Note: the PDK is modified. The flow below ran on IHP SG13G2 with a modified .lib file, in which the cells' delays, pin capacitances and power were randomly rescaled. The results are therefore not those of the original IHP SG13G2. The other PDK files (.lef, .gds, wire RC) are unchanged.

### src/rtl/edge_detector.sv
// Brings an asynchronous line into the sys_clk domain and emits a one-cycle strobe
// on the selected transition. Output is held quiet until the synchroniser has refilled after reset.
`timescale 1ns/100ps
module edge_detector #(
    parameter int FALL_EDGE   = 0,
    parameter int SYNC_STAGES = 2
) (
    input  logic sys_clk,
    input  logic rst,
    input  logic sig,
    output logic edge_sig
);

    localparam int               CNT_W   = $clog2(SYNC_STAGES + 2);
    localparam logic [CNT_W-1:0] ARM_CNT = CNT_W'(SYNC_STAGES + 1);

    generate
        if (SYNC_STAGES < 2 || SYNC_STAGES > 8) begin : g_bad_stages
            $error("edge_detector: SYNC_STAGES must be in 2..8");
        end
    endgenerate

    logic [SYNC_STAGES-1:0] sync_q, sync_d;
    logic                   prev_q, prev_d;
    logic [CNT_W-1:0]       arm_cnt_q, arm_cnt_d;
    logic                   edge_q, edge_d;
    logic                   sync_out;
    logic                   armed;
    logic                   detect;

    always_comb begin
        sync_out  = sync_q[SYNC_STAGES-1];
        armed     = (arm_cnt_q == ARM_CNT);
        detect    = (FALL_EDGE != 0) ? (~sync_out & prev_q) : (sync_out & ~prev_q);

        sync_d    = {sync_q[SYNC_STAGES-2:0], sig};
        prev_d    = sync_out;
        // Saturates at ARM_CNT so the strobe stays enabled until the next reset.
        arm_cnt_d = armed ? arm_cnt_q : arm_cnt_q + CNT_W'(1);
        edge_d    = detect & armed;
    end

    always_ff @(posedge sys_clk) begin
        if (!rst) begin
            sync_q    <= '0;
            prev_q    <= 1'b0;
            arm_cnt_q <= '0;
            edge_q    <= 1'b0;
        end else begin
            sync_q    <= sync_d;
            prev_q    <= prev_d;
            arm_cnt_q <= arm_cnt_d;
            edge_q    <= edge_d;
        end
    end

    assign edge_sig = edge_q;

endmodule

### config.mk
export PLATFORM = ihp-sg13g2
export DESIGN_NAME = edge_detector
export DESIGN_NICKNAME = d
export VERILOG_FILES = /design/src/rtl/edge_detector.sv
export SDC_FILE = /design/constraint.sdc
export NUM_CORES = 1
export LEC_CHECK = 0
export BUFFER_PORTS_ARGS = -buffer_cell sg13g2_buf_4
export CAP_MARGIN = 10
export CORE_AREA = 18 18 81 84
export DETAILED_ROUTE_END_ITERATION = 12
export DIE_AREA = 0 0 99 102
export GPL_ROUTABILITY_DRIVEN = 0
export GPL_TIMING_DRIVEN = 0
export HOLD_SLACK_MARGIN = 0.15
export LIB_FILES = /design/modified/sg13g2_stdcell_typ_1p20V_25C.lib
export PLACE_DENSITY = 0.3
export REMOVE_ABC_BUFFERS = 1
export SLEW_MARGIN = 5
export SYNTH_ARGS = -nofsm -noshare
export SYNTH_HDL_FRONTEND = slang
export SYNTH_SLANG_ARGS = --single-unit
### constraint.sdc
create_clock -name sys_clk -period 0.8 [get_ports sys_clk]
set_input_delay 0.08 -clock sys_clk [delete_from_list [all_inputs] [get_ports sys_clk]]
set_output_delay 0.08 -clock sys_clk [all_outputs]
set_load 0.01 [all_outputs]
### ihp-sg13g2_excerpts/config.mk
# Some lines of ihp-sg13g2/config.mk
# The design's config.mk overrides what is set with ?=.
export DONT_USE_CELLS += \
sg13g2_lgcp_1 \
sg13g2_sighold \
sg13g2_slgcp_1 \
sg13g2_dfrbp_2
export IO_PLACER_V ?= Metal2
export IO_PLACER_H ?= Metal3
export MIN_ROUTING_LAYER    ?= Metal2
export MAX_ROUTING_LAYER    ?= Metal5
### ihp-sg13g2_excerpts/tech.lef
# Some lines of ihp-sg13g2/lef/sg13g2_tech.lef
LAYER Metal1
  TYPE ROUTING ;
  DIRECTION HORIZONTAL ;
  PITCH 0.42 ;
  WIDTH 0.16 ;
END Metal1
LAYER Metal2
  TYPE ROUTING ;
  DIRECTION VERTICAL ;
  PITCH 0.48 ;
  WIDTH 0.20 ;
END Metal2
LAYER Metal3
  TYPE ROUTING ;
  DIRECTION HORIZONTAL ;
  PITCH 0.42 ;
  WIDTH 0.20 ;
END Metal3
LAYER Metal4
  TYPE ROUTING ;
  DIRECTION VERTICAL ;
  PITCH 0.48 ;
  WIDTH 0.20 ;
END Metal4
LAYER Metal5
  TYPE ROUTING ;
  DIRECTION HORIZONTAL ;
  PITCH 0.42 ;
  WIDTH 0.20 ;
END Metal5
# Some lines of ihp-sg13g2/lef/sg13g2_stdcell.lef
SITE CoreSite
  CLASS CORE ;
  SIZE 0.48 BY 3.78 ;
END CoreSite
### ihp-sg13g2_excerpts/setRC.tcl
# Some lines of ihp-sg13g2/setRC.tcl
# Resistance in kohm and capacitance in pF, per um of wire. Final timing uses extracted values instead.
set_layer_rc -layer Metal2 -resistance 2.53519E-03 -capacitance 1.69121E-04
set_layer_rc -layer Metal3 -resistance 1.54329E-03 -capacitance 1.82832E-04
set_layer_rc -layer Metal4 -resistance 6.31424E-04 -capacitance 1.66454E-04
set_layer_rc -layer Metal5 -resistance 6.84051E-04 -capacitance 8.57431E-05
set_wire_rc -signal -resistance 2.07259E-03 -capacitance 1.73072E-04
set_wire_rc -clock -resistance 2.48603E-03 -capacitance 1.44812E-04
### ihp-sg13g2_excerpts/modified/cells.lib
/* modified .lib (not the original values) */
/* An excerpt, not the whole library; the values are the modified ones that the flow read. It holds,
   for a selection of cell families, the type with the most total area after synthesis. Some cells
   of the worst setup path after layout are included. Delay tables are given for some arcs of that
   path, cut to the rows and columns near its slews and loads. Further tables are examples, with
   their first few index points only. Everything else is left out. */
/* /design/modified/sg13g2_stdcell_typ_1p20V_25C.lib (modified) */
library (sg13g2_stdcell_typ_1p20V_25C) {
  delay_model : table_lookup;
  capacitive_load_unit (1,pf);
  leakage_power_unit : "1pW";
  time_unit : "1ns";
  voltage_unit : "1V";
  input_threshold_pct_fall : 50;
  input_threshold_pct_rise : 50;
  nom_voltage : 1.2;
  output_threshold_pct_fall : 50;
  output_threshold_pct_rise : 50;
  slew_lower_threshold_pct_fall : 20;
  slew_lower_threshold_pct_rise : 20;
  slew_upper_threshold_pct_fall : 80;
  slew_upper_threshold_pct_rise : 80;
  power_lut_template (POWER_7x7ds1) {
    variable_1 : input_transition_time;
    variable_2 : total_output_net_capacitance;
  }
  lu_table_template (TIMING_DELAY_7x7ds1) {
    variable_1 : input_net_transition;
    variable_2 : total_output_net_capacitance;
  }
  power_lut_template (passive_POWER_7x1ds1) {
    variable_1 : input_transition_time;
  }
  cell (sg13g2_and2_1) {
    area : 9.072;
    cell_leakage_power : 82.566;
    pin (X) {
      direction : "output";
      function : "(A*B)";
      max_capacitance : 0.3;
      timing () {
        related_pin : "A";
        timing_sense : positive_unate;
        timing_type : combinational;
        cell_rise (TIMING_DELAY_7x7ds1) {
          index_1 ("0.0186, 0.0966, 0.174");
          index_2 ("0.001, 0.0234");
          values ( \
            "0.0503861, 0.102662", \
            "0.0748503, 0.127866", \
            "0.0909044, 0.144548" \
          );
        }
      }
      internal_power () {
        related_pin : "B";
        rise_power (POWER_7x7ds1) {
          index_1 ("0.0186, 0.0966");
          index_2 ("0.001, 0.0234, 0.039");
          values ( \
            "0.00595971, 0.00626666, 0.00626845", \
            "0.00577168, 0.00604646, 0.00611993" \
          );
        }
      }
    }
    pin (A) {
      direction : "input";
      capacitance : 0.00305107;
    }
    pin (B) {
      direction : "input";
      capacitance : 0.00304334;
    }
  }
  cell (sg13g2_buf_4) {
    area : 14.5152;
    pin (X) {
      direction : "output";
      function : "A";
      max_capacitance : 1.2;
      timing () {
        related_pin : "A";
        timing_sense : positive_unate;
        timing_type : combinational;
        cell_rise (TIMING_DELAY_7x7ds1) {
          index_1 ("0.0186, 0.0966");
          index_2 ("0.001, 0.0936");
          values ( \
            "0.0758231, 0.156725", \
            "0.120441, 0.202609" \
          );
        }
      }
    }
    pin (A) {
      direction : "input";
      capacitance : 0.00392428;
    }
  }
  cell (sg13g2_dfrbpq_1) {
    area : 48.9888;
    cell_leakage_power : 367.572;
    pin (Q) {
      direction : "output";
      function : "IQ";
      max_capacitance : 0.3;
      timing () {
        related_pin : "CLK";
        timing_sense : non_unate;
        timing_type : rising_edge;
        cell_rise (TIMING_DELAY_7x7ds1) {
          index_1 ("0.0186, 0.0966");
          index_2 ("0.001, 0.0234, 0.039");
          values ( \
            "0.123486, 0.175029, 0.209249", \
            "0.153168, 0.205165, 0.239476" \
          );
        }
      }
    }
    pin (CLK) {
      direction : "input";
      capacitance : 0.00252041;
      internal_power () {
        rise_power (passive_POWER_7x1ds1) {
          index_1 ("0.0186, 0.0966");
          values ( \
            "0.00695948, 0.00671611" \
          );
        }
      }
    }
    pin (D) {
      direction : "input";
      capacitance : 0.00129185;
    }
    pin (RESET_B) {
      direction : "input";
      capacitance : 0.00462886;
    }
    ff (IQ,IQN) {
      clear : "RESET_B'";
      clocked_on : "CLK";
      next_state : "D";
    }
  }
  cell (sg13g2_dlygate4sd3_1) {
    area : 16.3296;
    pin (X) {
      direction : "output";
      function : "A";
      max_capacitance : 0.3;
      timing () {
        related_pin : "A";
        timing_sense : positive_unate;
        timing_type : combinational;
        cell_rise (TIMING_DELAY_7x7ds1) {
          index_1 ("0.0186, 0.0966, 0.174");
          index_2 ("0.001, 0.0234, 0.039");
          values ( \
            "0.369205, 0.452562, 0.500544", \
            "0.412666, 0.496064, 0.543959", \
            "0.444771, 0.52808, 0.576184" \
          );
        }
      }
    }
    pin (A) {
      direction : "input";
      capacitance : 0.00159186;
    }
  }
  cell (sg13g2_inv_1) {
    area : 5.4432;
    cell_leakage_power : 38.432;
    pin (Y) {
      direction : "output";
      function : "!(A)";
      max_capacitance : 0.3;
      timing () {
        related_pin : "A";
        timing_sense : negative_unate;
        timing_type : combinational;
        cell_rise (TIMING_DELAY_7x7ds1) {
          index_1 ("0.0186, 0.0966");
          index_2 ("0.001, 0.0234");
          values ( \
            "0.0176856, 0.0730113", \
            "0.0342567, 0.109546" \
          );
        }
      }
    }
    pin (A) {
      direction : "input";
      capacitance : 0.00306817;
    }
  }
  cell (sg13g2_nand4_1) {
    area : 10.8864;
    cell_leakage_power : 53.1116;
    pin (Y) {
      direction : "output";
      function : "!(A*B*C*D)";
      max_capacitance : 0.3;
      timing () {
        related_pin : "D";
        timing_sense : negative_unate;
        timing_type : combinational;
        cell_fall (TIMING_DELAY_7x7ds1) {
          index_1 ("0.0186, 0.0966, 0.174");
          index_2 ("0.001, 0.0234");
          values ( \
            "0.0655355, 0.206103", \
            "0.0859473, 0.229088", \
            "0.099935, 0.247614" \
          );
        }
      }
      internal_power () {
        related_pin : "D";
        rise_power (POWER_7x7ds1) {
          index_1 ("0.0186, 0.0966");
          index_2 ("0.001, 0.0234");
          values ( \
            "0.00181962, 0.00179039", \
            "0.00166198, 0.00172553" \
          );
        }
      }
    }
    pin (A) {
      direction : "input";
      capacitance : 0.00344524;
    }
    pin (B) {
      direction : "input";
      capacitance : 0.00361241;
    }
    pin (C) {
      direction : "input";
      capacitance : 0.00363488;
    }
    pin (D) {
      direction : "input";
      capacitance : 0.00359921;
    }
  }
  cell (sg13g2_nor2_1) {
    area : 7.2576;
    cell_leakage_power : 72.1434;
    pin (Y) {
      direction : "output";
      function : "!(A+B)";
      max_capacitance : 0.3;
      timing () {
        related_pin : "B";
        timing_sense : negative_unate;
        timing_type : combinational;
        cell_rise (TIMING_DELAY_7x7ds1) {
          index_1 ("0.0186, 0.0966");
          index_2 ("0.001, 0.0234");
          values ( \
            "0.0276461, 0.13095", \
            "0.0454883, 0.158487" \
          );
        }
      }
    }
    pin (A) {
      direction : "input";
      capacitance : 0.00279743;
    }
    pin (B) {
      direction : "input";
      capacitance : 0.00268554;
    }
  }
  cell (sg13g2_o21ai_1) {
    area : 9.072;
    cell_leakage_power : 78.5168;
    pin (Y) {
      direction : "output";
      function : "!((A1+A2)*B1)";
      max_capacitance : 0.3;
      timing () {
        related_pin : "A1";
        timing_sense : negative_unate;
        timing_type : combinational;
        cell_rise (TIMING_DELAY_7x7ds1) {
          index_1 ("0.0186, 0.0966");
          index_2 ("0.001, 0.0234");
          values ( \
            "0.0447838, 0.14983", \
            "0.0638834, 0.171541" \
          );
        }
      }
    }
    pin (A1) {
      direction : "input";
      capacitance : 0.0034727;
    }
    pin (A2) {
      direction : "input";
      capacitance : 0.00344082;
    }
    pin (B1) {
      direction : "input";
      capacitance : 0.00330592;
    }
  }
  cell (sg13g2_tiehi) {
    area : 7.2576;
    cell_leakage_power : 37.1623;
    pin (L_HI) {
      direction : "output";
      function : "1";
    }
  }
}
# results with the modified .lib
* Word level (Yosys, flattened, before mapping)
Cells that the tools add are included.
** Word-level totals
- Register bits after elaboration :: 6
- Word-level logic and storage cells :: 9
** Operators by class
- $add $sub $neg :: 1
- Equal/unequal tests :: 1
- Bitwise operators :: 3
** Operator list (number)
- 2-bit by 1-bit adder with 2-bit output, second input constant :: 1
- 1-bit bitwise AND :: 2
- 2-bit equality test, second input constant :: 1
- 1-bit inverter :: 1

* Longest topological paths before layout
- Word-level depth :: 3
- Mapped depth :: 2
- Gate-level depth less buffers :: 2

* Worst setup path after synthesis
No wires, ideal clock.
- Path type :: register -> register
- Start :: register arm_cnt_q[0]
- End :: register edge_q (netlist: edge_sig)
- Data arrival time :: 0.250 ns
- Setup slack :: 0.456 ns
- Cell stages (with the launch flop) :: 3
- Clock period less this slack :: 0.344 ns
- Cells stage by stage :: dfrbpq_1 > nand4_1 > nor2_1
** Between the ends
- Cells in the longest elaborated chain, start to end :: 2
** RTL lines
- start, declared :: RTL line 25 : logic [CNT_W-1:0] arm_cnt_q, arm_cnt_d;
- start signal, assigned :: RTL line 52 : arm_cnt_q <= arm_cnt_d;
- 2-bit equality test :: RTL line 33 : armed = (arm_cnt_q == ARM_CNT);
- 1-bit bitwise AND :: RTL line 40 : edge_d = detect & armed;
- end signal, assigned :: RTL line 53 : edge_q <= edge_d;
- end, declared :: RTL line 26 : logic edge_q, edge_d;
No other way between the ends.
A chain may end at the register's enable or synchronous reset.

* Cells and area after synthesis, for the excerpt's cell types
** Cells by type
- dfrbpq_1 :: number 6, area 293.9 µm²
- and2_1 :: number 4, area 36.3 µm²
- nand4_1 :: number 1, area 10.9 µm²
- o21ai_1 :: number 1, area 9.1 µm²
- nor2_1 :: number 1, area 7.3 µm²
- tiehi :: number 1, area 7.3 µm²
- inv_1 :: number 1, area 5.4 µm²
- other types (1) :: number 1, area 9.1 µm²
- all cells :: number 16, area 379.2 µm²

* Worst setup path after layout, arc by arc
With extracted wires. A load is pins plus wire; the timer also models wire resistance, so a delay can differ from the table's value at that load.
** Start of the path
- Path type :: input -> register
- Arrival at the input port :: 0.0800 ns
** Arcs
- dlygate4sd3_1 :: timing arc A -> X, edge in and out rise -> rise, input wire delay 0.0000 ns, input transition 0.0000 ns, output load 0.0049 pF, cell delay 0.3733 ns, output arrival 0.4533 ns
- buf_4 :: timing arc A -> X, edge in and out rise -> rise, input wire delay 0.0000 ns, input transition 0.0440 ns, output load 0.0270 pF, cell delay 0.1129 ns, output arrival 0.5662 ns
- nand4_1 :: timing arc D -> Y, edge in and out rise -> fall, input wire delay 0.0006 ns, input transition 0.0461 ns, output load 0.0040 pF, cell delay 0.0915 ns, output arrival 0.6584 ns
- nor2_1 :: timing arc B -> Y, edge in and out fall -> rise, input wire delay 0.0000 ns, input transition 0.0664 ns, output load 0.0016 pF, cell delay 0.0412 ns, output arrival 0.6997 ns
** End of the path
- Data arrival time :: 0.6997 ns
- Data required time :: 0.8658 ns
- Setup slack :: 0.1661 ns

# results with the modified .lib
==> metrics.md <==
| Metric | Value |
|---|---|
| Status | completed |
| Core area | 4010 sq um |
| FMAX | 1.58 GHz |
| Starting Density | 0.0946 |
| Die ar. | approximately 10000 sq um |
| Max Cap Viol | 0 |
| Final period utilization | 0.792 |
| Vias post-DR | 126 |
| Initial drt markers | 7 |
| Max-fanout violation count | 0 |
| Worst path arrival time | 0.70 ns |
| Area grow syn2layout | 36.8% |
| Worst setup path endpoint | edge_sig$_SDFF_PN0_ |
| Tap Count | 0 |
| Chip height | 102 um |
| CP Buf/Inv Count | 2 |
| Antenna viol nets, final | 0 |
| Post-synthesis sequential area ratio | 0.775 |
| Hold path startpoint | prev_q$_SDFF_PN0_ |
| Global Route Usage Sum | 0.0102 |
| Final Skew | 0.000139 ns |
| Wirelength, routed | 500 um |
| CP max FO | 6 |
| Power Dens Cells | 778 nW/um^2 |
| Post CTS Setup Buffer Count | 0 |
| Maximum VDD drop | 1.78 mV |
| Slew margin rel. | 0.974 |
| Std-Cell Rows | 17 |
| Largest net degree at the start of global routing | 7 |
| Minimum clock period | 0.634 ns |
| Unrepaired setup endpoints after global routing | no |
| Setup_tns | 0 ns |
| Critical path's top delay family | buffers and inverters |
| Slowest CP cell | dlygate4sd3_1 |
| Placed cells | 24 |
| Reg-to-Reg End | edge_sig$_SDFF_PN0_ |
| Longest Clk Path Bufs | 2 |
| Setup Viol. Count Final | 0 |
| Fraction of layout cells with a size suffix above 1 | 0.207 |
| Worst slew pin tran | 0.0663 ns |
| CP max stage delay | 0.37 ns |
| R2r startpoint | arm_cnt_q[0]$_SDFFE_PN0N_ |
| Later-pin clock latency in the skew report | 0.16 ns |
| Post-Syn Area | 379 sq um |
| Vias per Instance | 4.34 |
| Fin. Hold Viols | 0 |
| # H-tree levels | 1 |
| IO Port Bufs | 3 |
| Min-delay worst type | reg -> reg |
| CTS Sinks | 6 |
| First-pass GRT wire length | approximately 900 um |
| R2R setup slack | 0.42 ns |
| I/O pins | 4 |
| Final Slew Violations | 0 |
| Initial antenna violation count | 0 |
| Post-cts resize count | 0 |
| Reg area | 294 sq um |
| Synthesized area per cell | 23.7 sq um |
| Critical path, cell by cell | dlygate4sd3_1 > buf_4 > nand4_1 > nor2_1 |
| CTS tree | done |
| WHS | around 0.18 ns |
| Levels on crit path | 4 |
| Nets | 34 |
| Post-synthesis instance total | 16 |
| Number of global-route vias before repair | 143 |
| Total iterations of the first detailed-routing run | 2 |
| Worst setup SP type | input pin |
| FILL cells | between 300 and 400 |
| Static leakage | 141 nW |
| Clk slew on worst S/H paths | 0.04 ns |
| FF+latch count, synth | 6 |
| R2R cell count | 2 |
| Worst setup path start | rst |
| Die width | 99 um |
| Crit Path Category | in -> reg |
| ANT cells | 0 |
| Footprint of the multi-input gates | ~73 sq um |
| WL/cell | 17.2 um |
| Fin cells | 29 |
| Residual DRC | 0 |
| Worst setup EP type | flip-flop |
| Num CTS Buffers | 3 |
| Data required time of the critical path | just under 0.9 ns |
| GRT overflow | 0 |
| CTS root buf | buf_2 |
| Post-synth cell types | 8 |
| Yosys warns | 1 |
-- per-layer routing --
layer	vias up	wire length, um	global-route usage
Metal4	0	0	0
Metal5	-	0	0
Metal1	75	-	-
Metal2	51	244	0.0207
Metal3	0	255	0.0201
-- synthesized netlist by cell type --
library cell / count / area share
nand2b_1: 1 / 0.024
o21ai_1: 1 / 0.024
inv_1: 1 / 0.014
tiehi: 1 / 0.019
and2_1: 4 / 0.096
nor2_1: 1 / 0.019
nand4_1: 1 / 0.029
dfrbpq_1: 6 / 0.78
-- layout by cell type (no fill, tap or decap) --
cell type,Yosys,layout
inv_1,1,1
nand4_1,1,1
o21ai_1,1,1
nand2b_1,1,1
dfrbpq_1,6,6
buf_4,0,3
buf_2,0,3
and2_1,4,4
nor2_1,1,1
tiehi,1,6
dlygate4sd3_1,0,2
-- stage by stage --
| stage | setup slack, ns | cell area, sq um | total power, mW | util |
|---|---|---|---|---|
| finish | 0.166 | 519 | 0.404 | 0.129 |
| global route | 0.159 | 519 | 0.433 | 0.129 |
| CTS | 0.167 | 519 | 0.414 | 0.129 |
| detailed placement | 0.398 | 459 | 0.289 | 0.114 |
| global placement | 0.401 | 459 | 0.287 | 0.114 |
| floorplan | 0.456 | 415 | 0.280 | - |
-- state kept, by name, summed over array words and instances, names as in the netlist --
register	cells
arm_cnt_q	2
sync_q	2
edge_sig	1
prev_q	1
-- logic make-up (layout without fill, tap and decap cells) --
kind of cell | count (synthesis) | count (layout) | share of synthesized area
AOI/OAI and AO/OA | 1 | 1 | 0.0239
buffers and inverters | 1 | 9 | 0.0144
DFF | 6 | 6 | 0.775
other | 1 | 6 | 0.0191
and+or+nand+nor | 7 | 7 | 0.167
-- final cells by class --
class	count	share of cell area
tie cells	6	0.0839
multi-input cells	8	0.140
inverters	1	0.0105
clock buffers	3	0.0524
repair buffers	5	0.147
flip-flops and latches	6	0.566
-- report_power, final --
part | switching, mW | internal [mW] | total (mW)
registers | 0.00522 | 0.264 | 0.270
clock network | 0.0691 | 0.0449 | 0.114
logic | 0.00921 | 0.0106 | 0.0198
-- repair_timing --
item                       in CTS  in global routing
setup endpoints to repair       0                  0
hold buffers                    2                  0
hold endpoints to repair        6                  0
-- how the worst min path moves through the flow --
stage | endpoint | depth (start not counted)
6_report | edge_sig$_SDFF_PN0_ | 1
5_1_grt | edge_sig$_SDFF_PN0_ | 1
4_1_cts | edge_sig$_SDFF_PN0_ | 1
3_5_place_dp | edge_sig$_SDFF_PN0_ | 1
3_3_place_gp | edge_sig$_SDFF_PN0_ | 1
2_1_floorplan | arm_cnt_q[1]$_SDFFE_PN0N_ | 2
No activity file was read; power rests on OpenSTA's default activity.
